===== src/rtl/sat_mac_pkg.sv =====
// sat_mac_pkg: shared state encoding, accumulator sizing and saturation limits for sat_mac.
package sat_mac_pkg;
  typedef enum logic [1:0] {IDLE, ACC, DRAIN, OUT} state_t;
  function automatic int acc_w(input int w, input int taps);
    return 2 * w + $clog2(taps);
  endfunction
  function automatic logic signed [63:0] sat_max(input int w);
    return (64'sd1 <<< (w - 1)) - 64'sd1;
  endfunction
  function automatic logic signed [63:0] sat_min(input int w);
    return -(64'sd1 <<< (w - 1));
  endfunction
endpackage


===== src/rtl/sat_rescale.sv =====
// sat_rescale: arithmetic shift of the accumulator back to Q format, clamped to the result width.
module sat_rescale import sat_mac_pkg::*; #(
  parameter int f = 10,
  parameter int Width = 16,
  parameter int AW = 35
) (
  input  logic [AW-1:0]    acc,
  output logic [Width-1:0] y,
  output logic             sat
);
  localparam logic signed [AW-1:0] MX = AW'(sat_max(Width));
  localparam logic signed [AW-1:0] MN = AW'(sat_min(Width));
  logic signed [AW-1:0] sh;
  logic hi, lo;
  always_comb begin
    sh = $signed(acc) >>> f;
    hi = sh > MX;
    lo = sh < MN;
    sat = hi | lo;
    y = hi ? MX[Width-1:0] : lo ? MN[Width-1:0] : sh[Width-1:0];
  end
endmodule


===== src/rtl/sat_mac.sv =====
// sat_mac: burst multiply-accumulate with full-precision accumulation and a single saturating rescale at the end.
module sat_mac import sat_mac_pkg::*; #(
  parameter int f = 10,
  parameter int p = 5,
  parameter int Width = f + p + 1,
  parameter int Taps = 8
) (
  input  logic             clk,
  input  logic             rst_n,
  input  logic             in_valid,
  output logic             in_ready,
  input  logic [Width-1:0] A,
  input  logic [Width-1:0] B,
  input  logic             in_last,
  output logic             out_valid,
  input  logic             out_ready,
  output logic [Width-1:0] Y,
  output logic             sat
);
  localparam int AW = acc_w(Width, Taps);
  localparam int PW = 2 * Width;
  localparam int CW = $clog2(Taps + 1);
  state_t state, nxt;
  logic signed [PW-1:0] prod;
  logic signed [AW-1:0] acc;
  logic p_vld, p_first, p_last, acc_done;
  logic [CW-1:0] cnt;
  logic take, close, sat_c;
  logic [Width-1:0] y_c;
  sat_rescale #(.f(f), .Width(Width), .AW(AW)) u_rescale (.acc(acc), .y(y_c), .sat(sat_c));
  always_comb begin
    in_ready = rst_n && (state == IDLE || state == ACC);
    take = in_valid && in_ready;
    close = take && (in_last || cnt == CW'(Taps - 1));
    nxt = state;
    if (state == IDLE && take) nxt = close ? DRAIN : ACC;
    else if (state == ACC && close) nxt = DRAIN;
    else if (state == DRAIN && acc_done) nxt = OUT;
    else if (state == OUT && out_ready) nxt = IDLE;
  end
  always_ff @(posedge clk or negedge rst_n) begin
    if (!rst_n) begin
      state <= IDLE;
      prod <= '0;
      acc <= '0;
      cnt <= '0;
      p_vld <= 1'b0;
      p_first <= 1'b0;
      p_last <= 1'b0;
      acc_done <= 1'b0;
      out_valid <= 1'b0;
      Y <= '0;
      sat <= 1'b0;
    end else begin
      state <= nxt;
      p_vld <= take;
      p_first <= take && state == IDLE;
      p_last <= close;
      acc_done <= p_vld && p_last;
      cnt <= close ? '0 : take ? cnt + CW'(1) : cnt;
      if (take) prod <= PW'($signed(A)) * PW'($signed(B));
      // first product of a burst overwrites so no clear cycle is needed between bursts
      if (p_vld) acc <= p_first ? AW'(prod) : acc + AW'(prod);
      if (state == DRAIN && acc_done) begin
        Y <= y_c;
        sat <= sat_c;
        out_valid <= 1'b1;
      end else if (state == OUT && out_ready) out_valid <= 1'b0;
    end
  end
endmodule

===== config.mk =====
export PLATFORM = asap7
export DESIGN_NAME = sat_mac
export DESIGN_NICKNAME = d
export VERILOG_FILES = /design/src/rtl/sat_mac_pkg.sv /design/src/rtl/sat_rescale.sv /design/src/rtl/sat_mac.sv
export SDC_FILE = /design/constraint.sdc
export NUM_CORES = 1
export LEC_CHECK = 0
export ABC_CLOCK_PERIOD_IN_PS = 886
export BUFFER_PORTS_ARGS = -buffer_cell BUFx2_ASAP7_75t_R
export CORE_AREA = 1 1 26.1 26.3
export CORNER = BC
export DETAILED_ROUTE_END_ITERATION = 16
export DIE_AREA = 0 0 27.1 27.3
export MAX_ROUTING_LAYER = M5
export PLACE_DENSITY = 0.62
export SLEW_MARGIN = 30
export SYNTH_ARGS = -nofsm -noshare
export SYNTH_HDL_FRONTEND = slang
export SYNTH_HIERARCHICAL = 1
export SYNTH_MINIMUM_KEEP_SIZE = 0
export SYNTH_SLANG_ARGS = --single-unit

===== constraint.sdc =====
# times in ps, capacitances in fF
create_clock -name clk -period 886 [get_ports clk]
set_clock_uncertainty 5 [all_clocks]
set_input_delay 177.2 -clock clk [delete_from_list [all_inputs] [get_ports clk]]
set_output_delay 177.2 -clock clk [all_outputs]
set_load 5 [all_outputs]

==> out/metrics.yaml <==
timing:
  hold_ws_ps: 32.1
  timing.final.crit_share: 0.918
  maxSlewHeadroom: 0.546
  finalMaxSlewViolations: 0
  peak_freq_mhz: 1230
  tns_ps: 0
  layout_min_cycle_time_ps: 814
  setup_ws_ps: 72.4
  rsz_0062_raised_after_global_routing: "no"
  number_of_setup_violations_in_the_final_report: 0
  hold_violations: 0
  worstMarginPinSlew_ps: 145
floorplanning:
  design.die.area_um2: 740
  floorplan.die.height_um: 27.3
  num_io_pins: 56
  starting_utilization_of_the_core_area: 0.397
  dieWidth_um: 27.1
  core_area_um2: 629
  std_cell_rows: 93
critical_path:
  critPathKind: "input pin to register"
  r2r-end: "acc[34]$_DFFE_PN0P_"
  cp_max_fo: 21
  reg2reg_from: "acc[1]$_DFFE_PN0P_"
  critPathRequiredTime_ps: 910
  critPathCaptureType: "register"
  worst_ep_arrival_time_ps: 838
  r2r_cells: 14
  worst-r2r-setup-slack_ps: 490
  startpoint_type: "input pin"
placement:
  preCtsSetupSlack_ps: 29.9
  placed_cells_incl_taps: 2417
  detailedPlacementHpwl_um: 3730
  place.gp.congestion: 0.613
  placement.io_buffers: 55
  placement.cell_area_um2: 254
clock_tree:
  clock_latency_reported_for_the_late_side_of_the_worst_skew_pair_ps: 44
  clock_sinks: 95
  cts-htree-levels: 3
  numCtsBuffers: 9
  cts.root.buffer_cell: "BUFx8_ASAP7_75t_R"
  cts_repair_resize_count: 0
  clk_pin_slew_worst_paths_ps: 14
  max-clock-path-buffers: 2
  postCtsSetupBuffers: 0
  cts_tree: "done"
  post_cts_hold_buffer_count: 0
logic_synthesis:
  synth_top_cell_area_share: 0.191
  synth_area_um2: 250
  netlist-cell-type-count: 50
  syn_inst: 2203
  ys_warn_count: 33
  syn_avg_cell_area_um2: 0.113
  ys_seq_elements: 95
  synth_area_leader_cell: "FAx1_ASAP7_75t_R"
  synth_area_leaders: "FAx1_ASAP7_75t_R (19%), DFFASRHQNx1_ASAP7_75t_R (14%), AND2x2_ASAP7_75t_R (8.8%), INVx1_ASAP7_75t_R (8.7%), XNOR2x2_ASAP7_75t_R (6.0%)"
  async_reset_ff_frac: 1.00
  ys_seq_area_frac: 0.144
  synth-main-ff-cell: "DFFASRHQNx1_ASAP7_75t_R"
run:
  timing.max_cap.violations: 0
global_routing:
  first_global_vias: 15900
  grt_util_all_layers: 0.101
  overflow: 0
  grt_max_degree: 67
  grt_pass1_wl_um: 7750
outcome:
  run_status: "complete, no violations"
final_layout:
  antenna-diode-count: 0
  area_growth_pct: 2.80
  layout.filler_cells: 3160
  layout.nets: 2513
  flip_flop_and_latch_area_um2: 36.0
  final_core_utilization: 0.408
  final_cells: 2433
  area_used_by_multi_input_combinational_logic_um2: 181
  final_design_area_no_fill_um2: 257
  drive_above_1_share: 0.332
route:
  wl_um: 4580
  ant_nets_after_route: 0
  detailedRoute.firstIterationViolations: 508
  route.detailed.drc: 0
  routed-via-count: 16700
  routedWlPerCell_um: 1.88
  drtPass1Iterations: 4
  post_drt_via_cell_ratio: 6.86
worst_hold_path:
  min_delay_worst_endpoint: "acc_done$_DFF_PN0_"
  timing.hold.worst.class: "register to register"
  hold_path_depth: 1
  hold_path_startpoint: "p_last$_DFF_PN0_"
pwr:
  power.density_nw_per_um2: 13400
  ir_drop_v: 0.00613
  total_power_mw: 3.44
  cellLeakagePower_nw: 182
## synthesized netlist by cell type (6+ instances only)
cell	count
OR2x2_ASAP7_75t_R	53
AND2x2_ASAP7_75t_R	250
XOR2x2_ASAP7_75t_R	71
NOR2x1_ASAP7_75t_R	95
AND4x1_ASAP7_75t_R	9
NAND2x1_ASAP7_75t_R	88
OR4x1_ASAP7_75t_R	22
AO22x2_ASAP7_75t_R	10
XNOR2x2_ASAP7_75t_R	93
AO32x1_ASAP7_75t_R	18
AO22x1_ASAP7_75t_R	31
OA21x2_ASAP7_75t_R	67
INVx1_ASAP7_75t_R	498
OAI21x1_ASAP7_75t_R	32
OA211x2_ASAP7_75t_R	27
AOI21x1_ASAP7_75t_R	35
OR3x1_ASAP7_75t_R	47
DFFASRHQNx1_ASAP7_75t_R	95
FAx1_ASAP7_75t_R	234
AO21x1_ASAP7_75t_R	103
BUFx2_ASAP7_75t_R	127
MAJx2_ASAP7_75t_R	68
AND3x1_ASAP7_75t_R	64
BUFx6f_ASAP7_75t_R	6
OA22x2_ASAP7_75t_R	6
OAI22x1_ASAP7_75t_R	9
## worst max path at each step
stage	slack [ps]	cells after the start	to	startpoint
after floorplan	65	24	prod[28]$_DFFE_PN0P_	B[3]
after global placement	40	25	prod[28]$_DFFE_PN0P_	B[4]
after detailed placement	30	23	prod[28]$_DFFE_PN0P_	A[0]
after CTS	78	23	prod[28]$_DFFE_PN0P_	A[0]
after global routing	53	25	prod[28]$_DFFE_PN0P_	B[1]
final	72	23	prod[28]$_DFFE_PN0P_	A[0]
## cells by family after synthesis
group                    share of synthesized area
flip-flops                                   0.144
AO/OA/AOI/OAI                                0.161
AND/OR/NAND/NOR                              0.231
other                                     0.000175
buffers and inverters                        0.129
XOR/XNOR                                     0.107
adder cells (fa/ha/maj)                      0.227
## per-layer routing
metal | part of all wire | wire length (um) | track usage | vias to the layer above
M5 | 0.012 | 56 | 0.0120 | 0
M4 | 0.064 | 291 | 0.00849 | 30
M6 | 0 | 0 | - | 0
M3 | 0.50 | 2300 | 0.159 | 659
M1 | - | - | - | 6271
M2 | 0.42 | 1930 | 0.198 | 9727
M7 | 0 | 0 | - | -
## worst max-delay path, stage by stage
cell                  delay (ps)
BUFx2_ASAP7_75t_R             28
AND2x2_ASAP7_75t_R            29
XNOR2x2_ASAP7_75t_R           21
XNOR2x2_ASAP7_75t_R           27
FAx1_ASAP7_75t_R              46
NOR3x1_ASAP7_75t_R            27
FAx1_ASAP7_75t_R              56
XOR2x2_ASAP7_75t_R            33
FAx1_ASAP7_75t_R              67
INVx1_ASAP7_75t_R             25
FAx1_ASAP7_75t_R              28
MAJx2_ASAP7_75t_R             31
AOI211x1_ASAP7_75t_R          15
AO21x1_ASAP7_75t_R            24
AO22x1_ASAP7_75t_R            25
AOI211x1_ASAP7_75t_R          13
OA221x2_ASAP7_75t_R           27
OR4x1_ASAP7_75t_R             32
MAJx2_ASAP7_75t_R             23
MAJx2_ASAP7_75t_R             23
OA21x2_ASAP7_75t_R            18
XNOR2x2_ASAP7_75t_R           20
OA21x2_ASAP7_75t_R            14
## cell usage in the layout, fill, tap and decap left out, drive strengths merged, types with 2 or more instances in the layout
master       n
XOR2        73
FA         234
AO221        5
BUF         82
MAJ         68
TIEHI       95
AND4        10
INV        504
OA22         6
OR2         53
XNOR2       93
OA21        67
AO21       103
NOR2        95
AOI21       35
OA211       27
AND3        65
OAI21       32
AOI22        4
AO31         2
OA31         2
OR3         48
NAND3        3
DFFASRHQN   95
NOR3         5
OAI22        9
AO32        19
AO22        41
AOI211       3
OR4         23
OR5          2
NAND2       88
AND2       251
## state kept, by name (all words and copies together) (netlist names)
register / cells
prod: 32
p_first: 1
Y: 16
sat: 1
out_valid: 1
acc_done: 1
p_vld: 1
acc: 35
cnt: 4
state: 2
p_last: 1
## where the power goes
group | leakage, nW | total, mW | internal [mW] | switching [mW]
Clock | 2.13 | 0.126 | 0.0662 | 0.0601
Combinational | 170 | 3.22 | 1.71 | 1.51
Sequential | 9.92 | 0.0953 | 0.0953 | 0
## final cells by class
class,count,area share
clock buffers,13,0.00852
clock inverters,3,0.00108
inverters,501,0.0857
multi-input cells,1471,0.706
flip-flops and latches,95,0.140
well taps,186,0.0211
tie cells,95,0.0162
repair buffers,69,0.0206
No activity file was read; power rests on OpenSTA's default activity.
